<file path="src/rtl/ooop_defs.sv">
// Shared out-of-order pipeline definitions: register-file sizing and the physical tag type.
// No logic; constants and typedefs only.
// Imported by rename-stage blocks such as free_list.
package ooop_defs;

  localparam int N_PHYS_REGS = 64;
  localparam int N_ARCH_REGS = 32;
  localparam int PREG_W      = $clog2(N_PHYS_REGS);

  typedef logic [PREG_W-1:0] preg_t;

endpackage

</file>
<file path="src/rtl/free_list.sv">
// Physical-register free list: circular FIFO of free tags with one branch checkpoint of the head.
// Latency: grant and head tag are combinational (zero cycles); a freed tag is allocatable next cycle.
// Backpressure: alloc_gnt_o drops when the list is empty or a restore is in progress; frees into a full list are dropped and flagged.
module free_list
  import ooop_defs::*;
#(
  parameter int N_PHYS = N_PHYS_REGS,
  parameter int N_ARCH = N_ARCH_REGS,
  parameter int TAG_W  = PREG_W
) (
  input  logic                                 clk,
  input  logic                                 rst_n,
  input  logic                                 alloc_req_i,
  output logic                                 alloc_gnt_o,
  output logic [TAG_W-1:0]                     alloc_tag_o,
  output logic                                 prf_inv_valid_o,
  output logic [TAG_W-1:0]                     prf_inv_tag_o,
  input  logic                                 free_valid_i,
  input  logic [TAG_W-1:0]                     free_tag_i,
  input  logic                                 ckpt_save_i,
  input  logic                                 ckpt_restore_i,
  output logic [$clog2(N_PHYS-N_ARCH+1)-1:0]   count_o,
  output logic                                 empty_o,
  output logic                                 overflow_o
);

  localparam int DEPTH = N_PHYS - N_ARCH;
  localparam int IDX_W = (DEPTH > 1) ? $clog2(DEPTH) : 1;
  localparam int CNT_W = $clog2(DEPTH + 1);

  typedef logic [IDX_W-1:0] idx_t;
  typedef logic [CNT_W-1:0] cnt_t;
  typedef logic [TAG_W-1:0] tag_t;

  // Pointer advance with explicit wrap so DEPTH need not be a power of two.
  function automatic idx_t ptr_inc(input idx_t p);
    return (p == idx_t'(DEPTH - 1)) ? '0 : p + idx_t'(1);
  endfunction

  tag_t mem_q [DEPTH];
  tag_t mem_d [DEPTH];
  idx_t head_q, head_d;
  idx_t tail_q, tail_d;
  idx_t snap_q, snap_d;
  cnt_t count_q, count_d;
  cnt_t since_q, since_d;
  logic overflow_q, overflow_d;

  logic empty;
  logic full;
  logic gnt;
  logic fire;
  logic free_nz;
  logic free_ok;

  // Handshake decode: grant, accepted alloc, and whether a returned tag is accepted.
  always_comb begin
    empty   = (count_q == '0);
    full    = (count_q == cnt_t'(DEPTH));
    gnt     = ~empty & ~ckpt_restore_i;
    fire    = alloc_req_i & gnt;
    free_nz = free_valid_i & (free_tag_i != '0);
    free_ok = free_nz & ~full;
  end

  // Next-state: queue pointers, occupancy, checkpoint and sticky overflow.
  always_comb begin
    mem_d      = mem_q;
    head_d     = head_q;
    tail_d     = tail_q;
    snap_d     = snap_q;
    count_d    = count_q;
    since_d    = since_q;
    overflow_d = overflow_q | (free_nz & full);

    // Freed tags always land at the tail; they are never bypassed to the head this cycle.
    if (free_ok) begin
      mem_d[tail_q] = free_tag_i;
      tail_d        = ptr_inc(tail_q);
    end

    if (ckpt_restore_i) begin
      // Rewind head; tags handed out since the checkpoint become free again.
      head_d  = snap_q;
      count_d = count_q + since_q + cnt_t'(free_ok);
      since_d = '0;
    end else begin
      if (fire) begin
        head_d = ptr_inc(head_q);
      end
      count_d = count_q - cnt_t'(fire) + cnt_t'(free_ok);
      if (ckpt_save_i) begin
        // Snapshot the post-update head, so a same-cycle alloc is not rolled back.
        snap_d  = head_d;
        since_d = '0;
      end else begin
        since_d = since_q + cnt_t'(fire);
      end
    end
  end

  // State registers; reset maps tags N_ARCH..N_PHYS-1 into the queue in order.
  always_ff @(posedge clk or negedge rst_n) begin
    if (!rst_n) begin
      for (int i = 0; i < DEPTH; i++) begin
        mem_q[i] <= tag_t'(N_ARCH + i);
      end
      head_q     <= '0;
      tail_q     <= '0;
      snap_q     <= '0;
      count_q    <= cnt_t'(DEPTH);
      since_q    <= '0;
      overflow_q <= 1'b0;
    end else begin
      mem_q      <= mem_d;
      head_q     <= head_d;
      tail_q     <= tail_d;
      snap_q     <= snap_d;
      count_q    <= count_d;
      since_q    <= since_d;
      overflow_q <= overflow_d;
    end
  end

  assign alloc_gnt_o     = gnt;
  assign alloc_tag_o     = mem_q[head_q];
  assign prf_inv_valid_o = fire;
  assign prf_inv_tag_o   = mem_q[head_q];
  assign count_o         = count_q;
  assign empty_o         = empty;
  assign overflow_o      = overflow_q;

endmodule

</file>
<file path="config.mk">
export PLATFORM = asap7
export DESIGN_NAME = free_list
export DESIGN_NICKNAME = d
export VERILOG_FILES = /design/src/rtl/ooop_defs.sv /design/src/rtl/free_list.sv
export SDC_FILE = /design/constraint.sdc
export NUM_CORES = 1
export LEC_CHECK = 0
export ABC_AREA = 1
export ABC_CLOCK_PERIOD_IN_PS = 1130
export BUFFER_PORTS_ARGS = -buffer_cell BUFx2_ASAP7_75t_R
export CAP_MARGIN = 10
export CELL_PAD_IN_SITES_DETAIL_PLACEMENT = 0
export CELL_PAD_IN_SITES_GLOBAL_PLACEMENT = 1
export CORE_MARGIN = 1
export CORE_UTILIZATION = 50
export CORNER = TC
export DETAILED_ROUTE_END_ITERATION = 12
export PLACE_DENSITY = 0.89
export SLEW_MARGIN = 10
export SYNTH_ARGS = -nofsm -noshare
export SYNTH_HDL_FRONTEND = slang
export SYNTH_SLANG_ARGS = --single-unit
</file>
<file path="constraint.sdc">
# times in ps, capacitances in fF
create_clock -name clk -period 1130 [get_ports clk]
set_clock_uncertainty 10 [all_clocks]
set_input_delay 56.5 -clock clk [delete_from_list [all_inputs] [get_ports clk]]
set_output_delay 56.5 -clock clk [all_outputs]
set_load 0.5 [all_outputs]
</file>
==> results.py, run 1 <==
metrics = {
    "global_routing": {
        "grt_use_m4_pct": 1.632,
        "grt_start_max_net_pins": 78,
        "track_usage_pct": 9.995,
        "grt_pass1_wl_um": 5656,
        "busiest_layer": "M2",
        "use_m2_pct": 24.41,
        "grt_util_m3_pct": 21.05,
        "overflow": 0,
        "grt_pass1_vias": 10505,
    },
    "layout": {
        "stdcell_count": 1574,
        "regArea_um2": 83.40,
        "final_common_cell": "AO21x1",
        "syn2layout_area_growth_pct": 8.804,
        "nets": 1431,
        "antenna_cells": 0,
        "multiInputGateArea_um2": 83.51,
        "nFillCells": 1784,
        "post-route-util_pct": 55.27,
        "layout_common_cells": "AO21x1, DFFASRHQNx1, TIEHIx1, NOR2x1, OA21x2",
        "drive_gt1_share_pct": 23.19,
    },
    "power": {
        "pwr_density_cell_mw_per_mm2": 6594,
        "leakage_nw": 129.0,
        "peakVddDrop_v": 0.001661,
        "finalPower_mw": 1.279,
    },
    "detailed_routing": {
        "drc_errors": 0,
        "ant_nets": 0,
        "drtIter0Drc": 209,
        "vias": 11703,
        "dr_wl_m4_um": 344,
        "drt_wl_total_um": 3603,
        "avgRoutedWirePerCell_um": 2.289,
        "dr.pass1.iters": 3,
        "wl_m2_um": 1357,
        "routed_via_density": 7.435,
        "wl_m3_um": 1819,
    },
    "setup_path": {
        "worstPathRequired_ps": 1064,
        "endpoint_kind": "output port",
        "critPathMaxFanout": 68,
        "path_class": "reg -> out",
        "cp-start-kind": "flop",
        "worstPathArrival_ps": 634,
        "r2r_slack_ps": 672,
    },
    "timing": {
        "drv_slew": 0,
        "setup_tns_ps": 0,
        "fmax_ghz": 1.427,
        "fin_ws_ps": 429.2,
        "hold_violations": 3,
        "period_needed_ps": 700.8,
        "layout_worst_path_cycle_share_pct": 62.02,
        "setup_violations": 0,
        "rsz0062_at_grt": "false",
        "slew_headroom_pct": 20.23,
        "worst_pin_slew_ps": 255.3,
        "hold_slack_ps": -1.949,
    },
    "clock_network": {
        "cts_buffers": 28,
        "hold_buffers": 11,
        "cts_tree": "done",
        "clk_pin_slew_ps": 16,
        "cts_resized": 0,
        "postCtsSetupBuffers": 0,
        "cts.sinks": 220,
        "root_buffer": "BUFx4",
        "clock_latency_ps": 103,
        "htreeDepth": 1,
        "cts_buffer_depth": 3,
    },
    "placed_design": {
        "pre_cts_ws_ps": 557.3,
        "post-dp-hpwl_um": 2203,
        "dp.cells": 1512,
        "io_buffers": 33,
        "gp_congestion": 0.5556,
    },
    "synth": {
        "synth-seq-area-share_pct": 46.76,
        "syn-cell-area_um2": 178.3,
        "synth_seq_cells": 220,
        "ys_warn_count": 1,
        "syn-instance-count": 1219,
        "synthDistinctLibCells": 34,
        "syn_area_per_cell_um2": 0.1463,
    },
    "outcome": {
        "failed_checks": "negative hold slack",
        "status": "finished, violations left",
    },
    "floorplanning": {
        "die_x_um": 20.89,
        "start_util_pct": 50.80,
        "dieArea_um2": 436.2,
        "io_pins": 34,
        "num_rows": 69,
        "die_height_um": 20.89,
        "core_um2": 351.1,
    },
    "worst_hold_path": {
        "hp-class": "in -> async",
    },
    "job": {
        "drv_cap": 0,
    },
}
[critical path, stage by stage (launching register included)]
cell	delay, ps
DFFASRHQNx1	132
INVx3	77
BUFx3	99
OA21x2	49
OA21x2	23
OAI21x1	9
OA211x2	47
OAI21x1	21
NAND2x1	16
BUFx2	22
[area by class of cell]
cell class                 count  area share [%]
clock buffer                  50           3.862
tie                          220           4.959
sequential                   220           42.98
tap                          138           2.074
timing repair buffer          52           2.059
multi-input combinational    850           43.04
inverter                      44           1.029
[metal layers]
layer / vias to the layer above / part of all wire, %
M7: - / 0
M6: 0 / 0
M5: 0 / 2.2
M4: 67 / 9.5
M3: 693 / 50
M2: 6705 / 38
M1: 4238 / -
[path summary, 6_finish.rpt]
| kind | startpoint | end | cells past startpoint |
|---|---|---|---|
| max | head_q[0] | alloc_tag_o[5] | 9 |
| max in group asynchronous | rst_n | mem_q[59] | 4 |
| max reg2reg | head_q[1] | head_q[4] | 7 |
| min reg2reg | overflow_o | overflow_o | 1 |
| min | rst_n | mem_q[119] | 3 |
| min in group clk | free_tag_i[4] | mem_q[10] | 2 |
[cells in the mapped netlist (all sizes together)]
cell / n / area share (%)
AO21: 274 / 13
DFFASRHQN: 220 / 47
NOR2: 184 / 9.2
OA21: 124 / 7.1
BUF: 104 / 5.3
NAND2: 83 / 4.2
OAI21: 47 / 3.1
INV: 44 / 1.1
AND2: 41 / 2.7
AND3: 33 / 2.4
OA211: 22 / 1.4
AOI21: 13 / 0.85
XOR2: 13 / 1.2
XNOR2: 4 / 0.36
FA: 3 / 0.34
OR2: 2 / 0.098
OR3: 2 / 0.11
AO22: 1 / 0.074
AO32: 1 / 0.065
AOI22: 1 / 0.082
NAND3: 1 / 0.090
NOR3: 1 / 0.090
TIEHI: 1 / 0.025
[logic make-up (layout without fill, tap and decap cells)]
logic type      Yosys count  count (layout)  share of synthesized area (%)
other cells               1             220                        0.02453
xor+xnor                 17              17                          1.537
fa+ha+maj                 3               3                         0.3434
flops                   220             220                          46.76
simple gates            347             347                          18.83
buf+inv                 148             146                          6.385
compound gates          483             483                          26.12
[sequential cells by signal, summed over array words and instances, names as in the netlist]
| register | cells |
|---|---|
| mem_q | 192 |
| count_o | 6 |
| since_q | 6 |
| head_q | 5 |
| snap_q | 5 |
| tail_q | 5 |
| overflow_o | 1 |
[per-stage QoR]
stage	cell area [µm²]	hold slack, ps
after global routing	194.0	1.236
after floorplan	187.9	19.83
after detailed placement	185.7	46.98
after CTS	194.0	1.489
final	194.0	-1.949
after global placement	185.7	45.54
[where the power goes]
group	switching [mW]	leakage [nW]	internal, mW	total [mW]
Sequential	0.0975	41.0	0.393	0.491
Clock	0.0827	9.91	0.123	0.206
Combinational	0.268	78.0	0.314	0.583
Total	0.449	129	0.831	1.28
(Power assumes the default switching activity.)
==> run 2, diff against run 1 <==
--- a/config.mk
+++ b/config.mk
@@ -6,7 +6,7 @@
 export NUM_CORES = 1
 export LEC_CHECK = 0
 export ABC_AREA = 1
-export ABC_CLOCK_PERIOD_IN_PS = 1130
+export ABC_CLOCK_PERIOD_IN_PS = 680
 export BUFFER_PORTS_ARGS = -buffer_cell BUFx2_ASAP7_75t_R
 export CAP_MARGIN = 10
 export CELL_PAD_IN_SITES_DETAIL_PLACEMENT = 0
==> constraint.sdc (replaced) <==
# times in ps, capacitances in fF
create_clock -name clk -period 680 [get_ports clk]
set_clock_uncertainty 10 [all_clocks]
set_input_delay 34 -clock clk [delete_from_list [all_inputs] [get_ports clk]]
set_output_delay 34 -clock clk [all_outputs]
set_load 0.5 [all_outputs]
==> run 2 against run 1 <==
Net effect:
- the flow now finishes without violations
- sequential power grew 63%
- routed wire length is 1.2% lower
- via count up 1.4%
- total power is 65% higher
- critical path depth unchanged
- first-iteration DRC count rose by 21%
- combinational power is 69% higher
- worst hold slack improved by 7.9 ps
- sequential share of layout area is 0.23 points lower
- non-clock buffer count rose by 15
- count of clock-buffer cells in the layout fell by 1
- sequential cell count unchanged
==> results.py, run 2 (synthesis gave the netlist of run 1 again) <==
metrics = {
    "clock_network": {
        "hold_buffers": 24,
        "cts_buffers": 27,
        "root_buffer": "BUFx4",
        "htreeDepth": 1,
        "cts_buffer_depth": 3,
        "postCtsSetupBuffers": 0,
        "clock_latency_ps": 101,
        "clk_pin_slew_ps": 16,
        "cts_tree": "done",
        "cts.sinks": 220,
    },
    "timing": {
        "slew_headroom_pct": 30.86,
        "setup_tns_ps": 0,
        "hold_violations": 0,
        "worst_pin_slew_ps": 221.3,
        "layout_worst_path_cycle_share_pct": 78.29,
        "rsz0062_at_grt": "false",
        "fmax_ghz": 1.878,
        "drv_slew": 0,
        "period_needed_ps": 532.4,
        "setup_violations": 0,
    },
    "setup_path": {
        "reg2reg_from": "count_o[2]",
        "regToRegEndpoint": "count_o[4]",
        "r2r_cells": 12,
        "worstPathRequired_ps": 636,
        "critPathMaxFanout": 52,
        "r2r_slack_ps": 229,
        "critPathMaxStageDelay_ps": 72,
        "endpoint_kind": "output port",
        "path_class": "reg -> out",
        "worstSetupEndpoint": "prf_inv_tag_o[1]",
        "worst_path_max_delay_cell": "DFFASRHQNx1",
        "path_cells": "INVx3, BUFx6f, OA21x2, OA21x2, OAI21x1, OA211x2, OAI21x1, NAND2x1, BUFx2",
        "crit_start": "head_q[0]",
        "cp-start-kind": "flop",
        "worstPathArrival_ps": 488,
    },
    "layout": {
        "post-route-util_pct": 55.57,
        "largest_reg_flops": 192,
        "syn2layout_area_growth_pct": 9.402,
        "layout_common_cells": "AO21x1, DFFASRHQNx1, TIEHIx1, NOR2x1, OA21x2",
        "nets": 1445,
        "top_register": "mem_q",
        "drive_gt1_share_pct": 23.98,
        "final_common_cell": "AO21x1",
        "stdcell_count": 1589,
        "antenna_cells": 0,
        "fin_area_um2": 195.1,
    },
    "global_routing": {
        "grt_pass1_wl_um": 5666,
        "overflow": 0,
        "grt_pass1_vias": 10568,
        "grt_start_max_net_pins": 101,
        "track_usage_pct": 9.914,
    },
    "power": {
        "pwr_density_cell_mw_per_mm2": 10830,
        "leakage_nw": 130.1,
        "finalPower_mw": 2.114,
        "peakVddDrop_v": 0.004031,
    },
    "detailed_routing": {
        "routed_via_density": 7.468,
        "vias": 11866,
        "drt_wl_total_um": 3558,
        "avgRoutedWirePerCell_um": 2.239,
        "drtIter0Drc": 253,
        "ant_nets": 0,
        "dr.pass1.iters": 3,
        "drc_errors": 0,
    },
    "floorplanning": {
        "die_height_um": 20.89,
        "io_pins": 34,
        "num_rows": 69,
        "die_x_um": 20.89,
        "dieArea_um2": 436.2,
        "start_util_pct": 50.80,
        "core_um2": 351.1,
    },
    "placed_design": {
        "io_buffers": 33,
        "dp.cells": 1514,
        "post-dp-hpwl_um": 2150,
        "placed_area_um2": 186.0,
        "gp_congestion": 0.5610,
    },
    "worst_hold_path": {
        "hp-class": "in -> reg",
        "min-delay-start": "free_tag_i[2]",
    },
    "outcome": {
        "status": "finished clean",
    },
    "job": {
        "drv_cap": 0,
    },
}
[run 2: per-stage QoR]
step,hold slack [ps],setup WS [ps]
floorplan,-2.668,260.5
global route,5.183,132.1
detailed placement,49.53,220.0
global placement,50.56,222.8
finish,5.996,147.6
CTS,1.399,157.7
[run 2: worst min path at each step]
stage,to,slack [ps],cells past startpoint
3_3_place_gp,overflow_o,51,1
5_1_grt,mem_q[182],5,3
3_5_place_dp,overflow_o,50,1
4_1_cts,mem_q[40],1,3
6_report,mem_q[188],6,3
2_1_floorplan,count_o[5],-3,0
[run 2: worst max-delay path, delay by kind of cell, from the launching register on]
kind | cells | cell delay (ps)
and+or+nand+nor | 1 | 18
buffers and inverters | 3 | 122
DFF | 1 | 72
AOI/OAI and AO/OA | 5 | 136
[run 2: final cells by class]
class	count	area [µm²]
Tie cell	220	9.623
Timing Repair Buffer	67	5.395
Tap cell	138	4.024
Sequential cell	220	83.40
Clock inverter	1	0.07290
Clock buffer	49	7.086
Fill cell	1782	156.0
Multi-Input combinational cell	850	83.51
Inverter	44	1.997
[run 2: layer usage]
layer,track usage (%),wire length [µm],vias to the layer above
M4,1.623,368,69
M6,0,3,0
M7,0,0,-
M1,-,-,4268
M5,1.411,71,2
M2,24.73,1331,6764
M3,20.58,1783,763
[run 2: power by group]
part / leakage (nW) / switching (mW) / total, mW / internal (mW)
logic: 79.8 / 0.462 / 0.987 / 0.525
clock network: 9.34 / 0.136 / 0.327 / 0.192
registers: 41.0 / 0.146 / 0.799 / 0.653
==> run 3, diff against run 2 <==
--- a/config.mk
+++ b/config.mk
@@ -6,16 +6,16 @@
 export NUM_CORES = 1
 export LEC_CHECK = 0
 export ABC_AREA = 1
-export ABC_CLOCK_PERIOD_IN_PS = 680
+export ABC_CLOCK_PERIOD_IN_PS = 430
 export BUFFER_PORTS_ARGS = -buffer_cell BUFx2_ASAP7_75t_R
 export CAP_MARGIN = 10
 export CELL_PAD_IN_SITES_DETAIL_PLACEMENT = 0
 export CELL_PAD_IN_SITES_GLOBAL_PLACEMENT = 1
 export CORE_MARGIN = 1
-export CORE_UTILIZATION = 50
+export CORE_UTILIZATION = 47
 export CORNER = TC
 export DETAILED_ROUTE_END_ITERATION = 12
-export PLACE_DENSITY = 0.89
+export PLACE_DENSITY = 0.88
 export SLEW_MARGIN = 10
 export SYNTH_ARGS = -nofsm -noshare
 export SYNTH_HDL_FRONTEND = slang
==> constraint.sdc (replaced) <==
# times in ps, capacitances in fF
create_clock -name clk -period 430 [get_ports clk]
set_clock_uncertainty 10 [all_clocks]
set_input_delay 21.5 -clock clk [delete_from_list [all_inputs] [get_ports clk]]
set_output_delay 21.5 -clock clk [all_outputs]
set_load 0.5 [all_outputs]
==> run 3 against run 2 <==
Net effect:
- worst hold slack worse by 1.9 ps
- critical path depth grew 1
- total power up 63%
- the flow now finishes with violations (negative setup slack)
- global-route usage increased by 0.080 points
- core utilization down 1.5 points
- via count rose by 1.8%
- register-to-register slack worse by 190 ps
- combinational power is 71% higher
- count of clock-buffer cells in the layout decreased by 6
==> results.py, run 3 (synthesis gave the netlist of run 1 again) <==
metrics = {
    "layout": {
        "layout_common_cells": "AO21x1, DFFASRHQNx1, TIEHIx1, NOR2x1, OA21x2",
        "largest_reg_flops": 192,
        "top_register": "mem_q",
        "stdcell_count": 1637,
        "final_common_cell": "AO21x1",
        "drive_gt1_share_pct": 26.22,
        "post-route-util_pct": 54.12,
        "nets": 1494,
        "antenna_cells": 0,
        "syn2layout_area_growth_pct": 13.09,
    },
    "setup_path": {
        "endpoint_kind": "output port",
        "worstPathRequired_ps": 399,
        "critPathMaxFanout": 50,
        "cp-start-kind": "flop",
        "worstPathArrival_ps": 411,
        "path_class": "reg -> out",
    },
    "outcome": {
        "failed_checks": "negative setup slack",
        "status": "finished, violations left",
    },
    "global_routing": {
        "grt_pass1_vias": 10935,
        "grt_start_max_net_pins": 71,
        "track_usage_pct": 9.994,
        "overflow": 0,
        "grt_pass1_wl_um": 5917,
    },
    "clock_network": {
        "clk_pin_slew_ps": 17,
        "cts_tree": "done",
        "cts_buffers": 27,
        "htreeDepth": 1,
        "cts.sinks": 220,
        "clock_latency_ps": 104,
        "root_buffer": "BUFx4",
        "cts_buffer_depth": 3,
    },
    "detailed_routing": {
        "drt_wl_total_um": 3790,
        "drtIter0Drc": 264,
        "vias": 12084,
        "routed_via_density": 7.382,
        "dr.pass1.iters": 3,
        "drc_errors": 0,
        "avgRoutedWirePerCell_um": 2.315,
        "ant_nets": 0,
    },
    "placed_design": {
        "post-dp-hpwl_um": 2251,
        "gp_congestion": 0.5665,
        "dp.cells": 1535,
        "io_buffers": 33,
    },
    "power": {
        "leakage_nw": 140.3,
        "peakVddDrop_v": 0.004739,
        "finalPower_mw": 3.451,
        "pwr_density_cell_mw_per_mm2": 17110,
    },
    "floorplanning": {
        "die_height_um": 21.48,
        "die_x_um": 21.48,
        "io_pins": 34,
        "dieArea_um2": 461.3,
        "core_um2": 372.7,
        "num_rows": 71,
        "start_util_pct": 47.86,
    },
    "timing": {
        "rsz0062_at_grt": "true",
        "hold_violations": 0,
        "layout_worst_path_cycle_share_pct": 103.0,
        "setup_violations": 12,
        "drv_slew": 0,
        "fin_ws_ps": -12.75,
        "worst_pin_slew_ps": 240.6,
        "setup_tns_ps": -120.3,
        "fmax_ghz": 2.259,
        "slew_headroom_pct": 24.82,
        "hold_slack_ps": 4.068,
        "period_needed_ps": 442.7,
    },
    "job": {
        "drv_cap": 0,
    },
    "worst_hold_path": {
        "hp-class": "in -> reg",
    },
}
## run 3: cell type report
cell class | instances | area (µm²)
well taps | 142 | 4.141
repair buffers | 116 | 12.06
multi-input cells | 850 | 83.51
clock inverters | 2 | 0.1895
flip-flops and latches | 220 | 83.40
inverters | 44 | 2.027
tie cells | 220 | 9.623
fillers | 1914 | 171.0
clock buffers | 43 | 6.736
## run 3: metal layers
metal  up-vias  wire [µm]  global-route usage, %  part of all wire (%)
M1        4361          -                      -                     -
M4          71        422                  1.839                    11
M7           -          0                      0                     0
M2        6905       1379                  24.39                    36
M6           0          0                      0                     0
M3         747       1919                  21.11                    51
M5           0         69                  1.350                   1.8
## run 3: worst max-delay path: stages, from the launching register on
cell and delay [ps]:
DFFASRHQNx1 75, BUFx3 28, BUFx3 21, BUFx16f 30
AO21x1 29, AND3x1 18, NOR2x1 12, OA21x2 26
OAI21x1 11, NAND2x1 24, BUFx2 22
## run 3: power breakdown
group | internal [mW] | switching (mW) | total (mW)
Clock | 0.298 | 0.218 | 0.516
Sequential | 1.03 | 0.215 | 1.25
Combinational | 0.906 | 0.781 | 1.69
Total | 2.24 | 1.21 | 3.45
## run 3: metrics by stage
stage	setup slack [ps]	instance area, µm²
after CTS	-9.832	201.2
after global routing	-27.61	201.7
after detailed placement	39.02	188.3
after global placement	42.44	188.3
final	-12.75	201.7
after floorplan	10.54	187.9
## run 3: path summary, 6_finish.rpt
check / start / end / slack [ps] / depth (start not counted)
worst max register to register: count_o[0] / count_o[4] / 40 / 12
worst min-delay path: free_tag_i[3] / mem_q[3] / 4 / 4
min in group asynchronous: rst_n / mem_q[153] / 19 / 7
max in group asynchronous: rst_n / mem_q[46] / 177 / 7
worst min register to register: tail_q[2] / tail_q[2] / 55 / 1
worst max-delay path: head_q[0] / alloc_tag_o[2] / -13 / 10
## run 3: what timing repair did
action / CTS / global route
pin swaps: 4 / 5
resized for setup: 27 / 2
gates cloned: 9 / 1
endpoints found under the hold margin: 408 / 8
hold buffers: 35 / 3
setup buffers: 8 / 1
endpoints found under the setup margin: 12 / 12
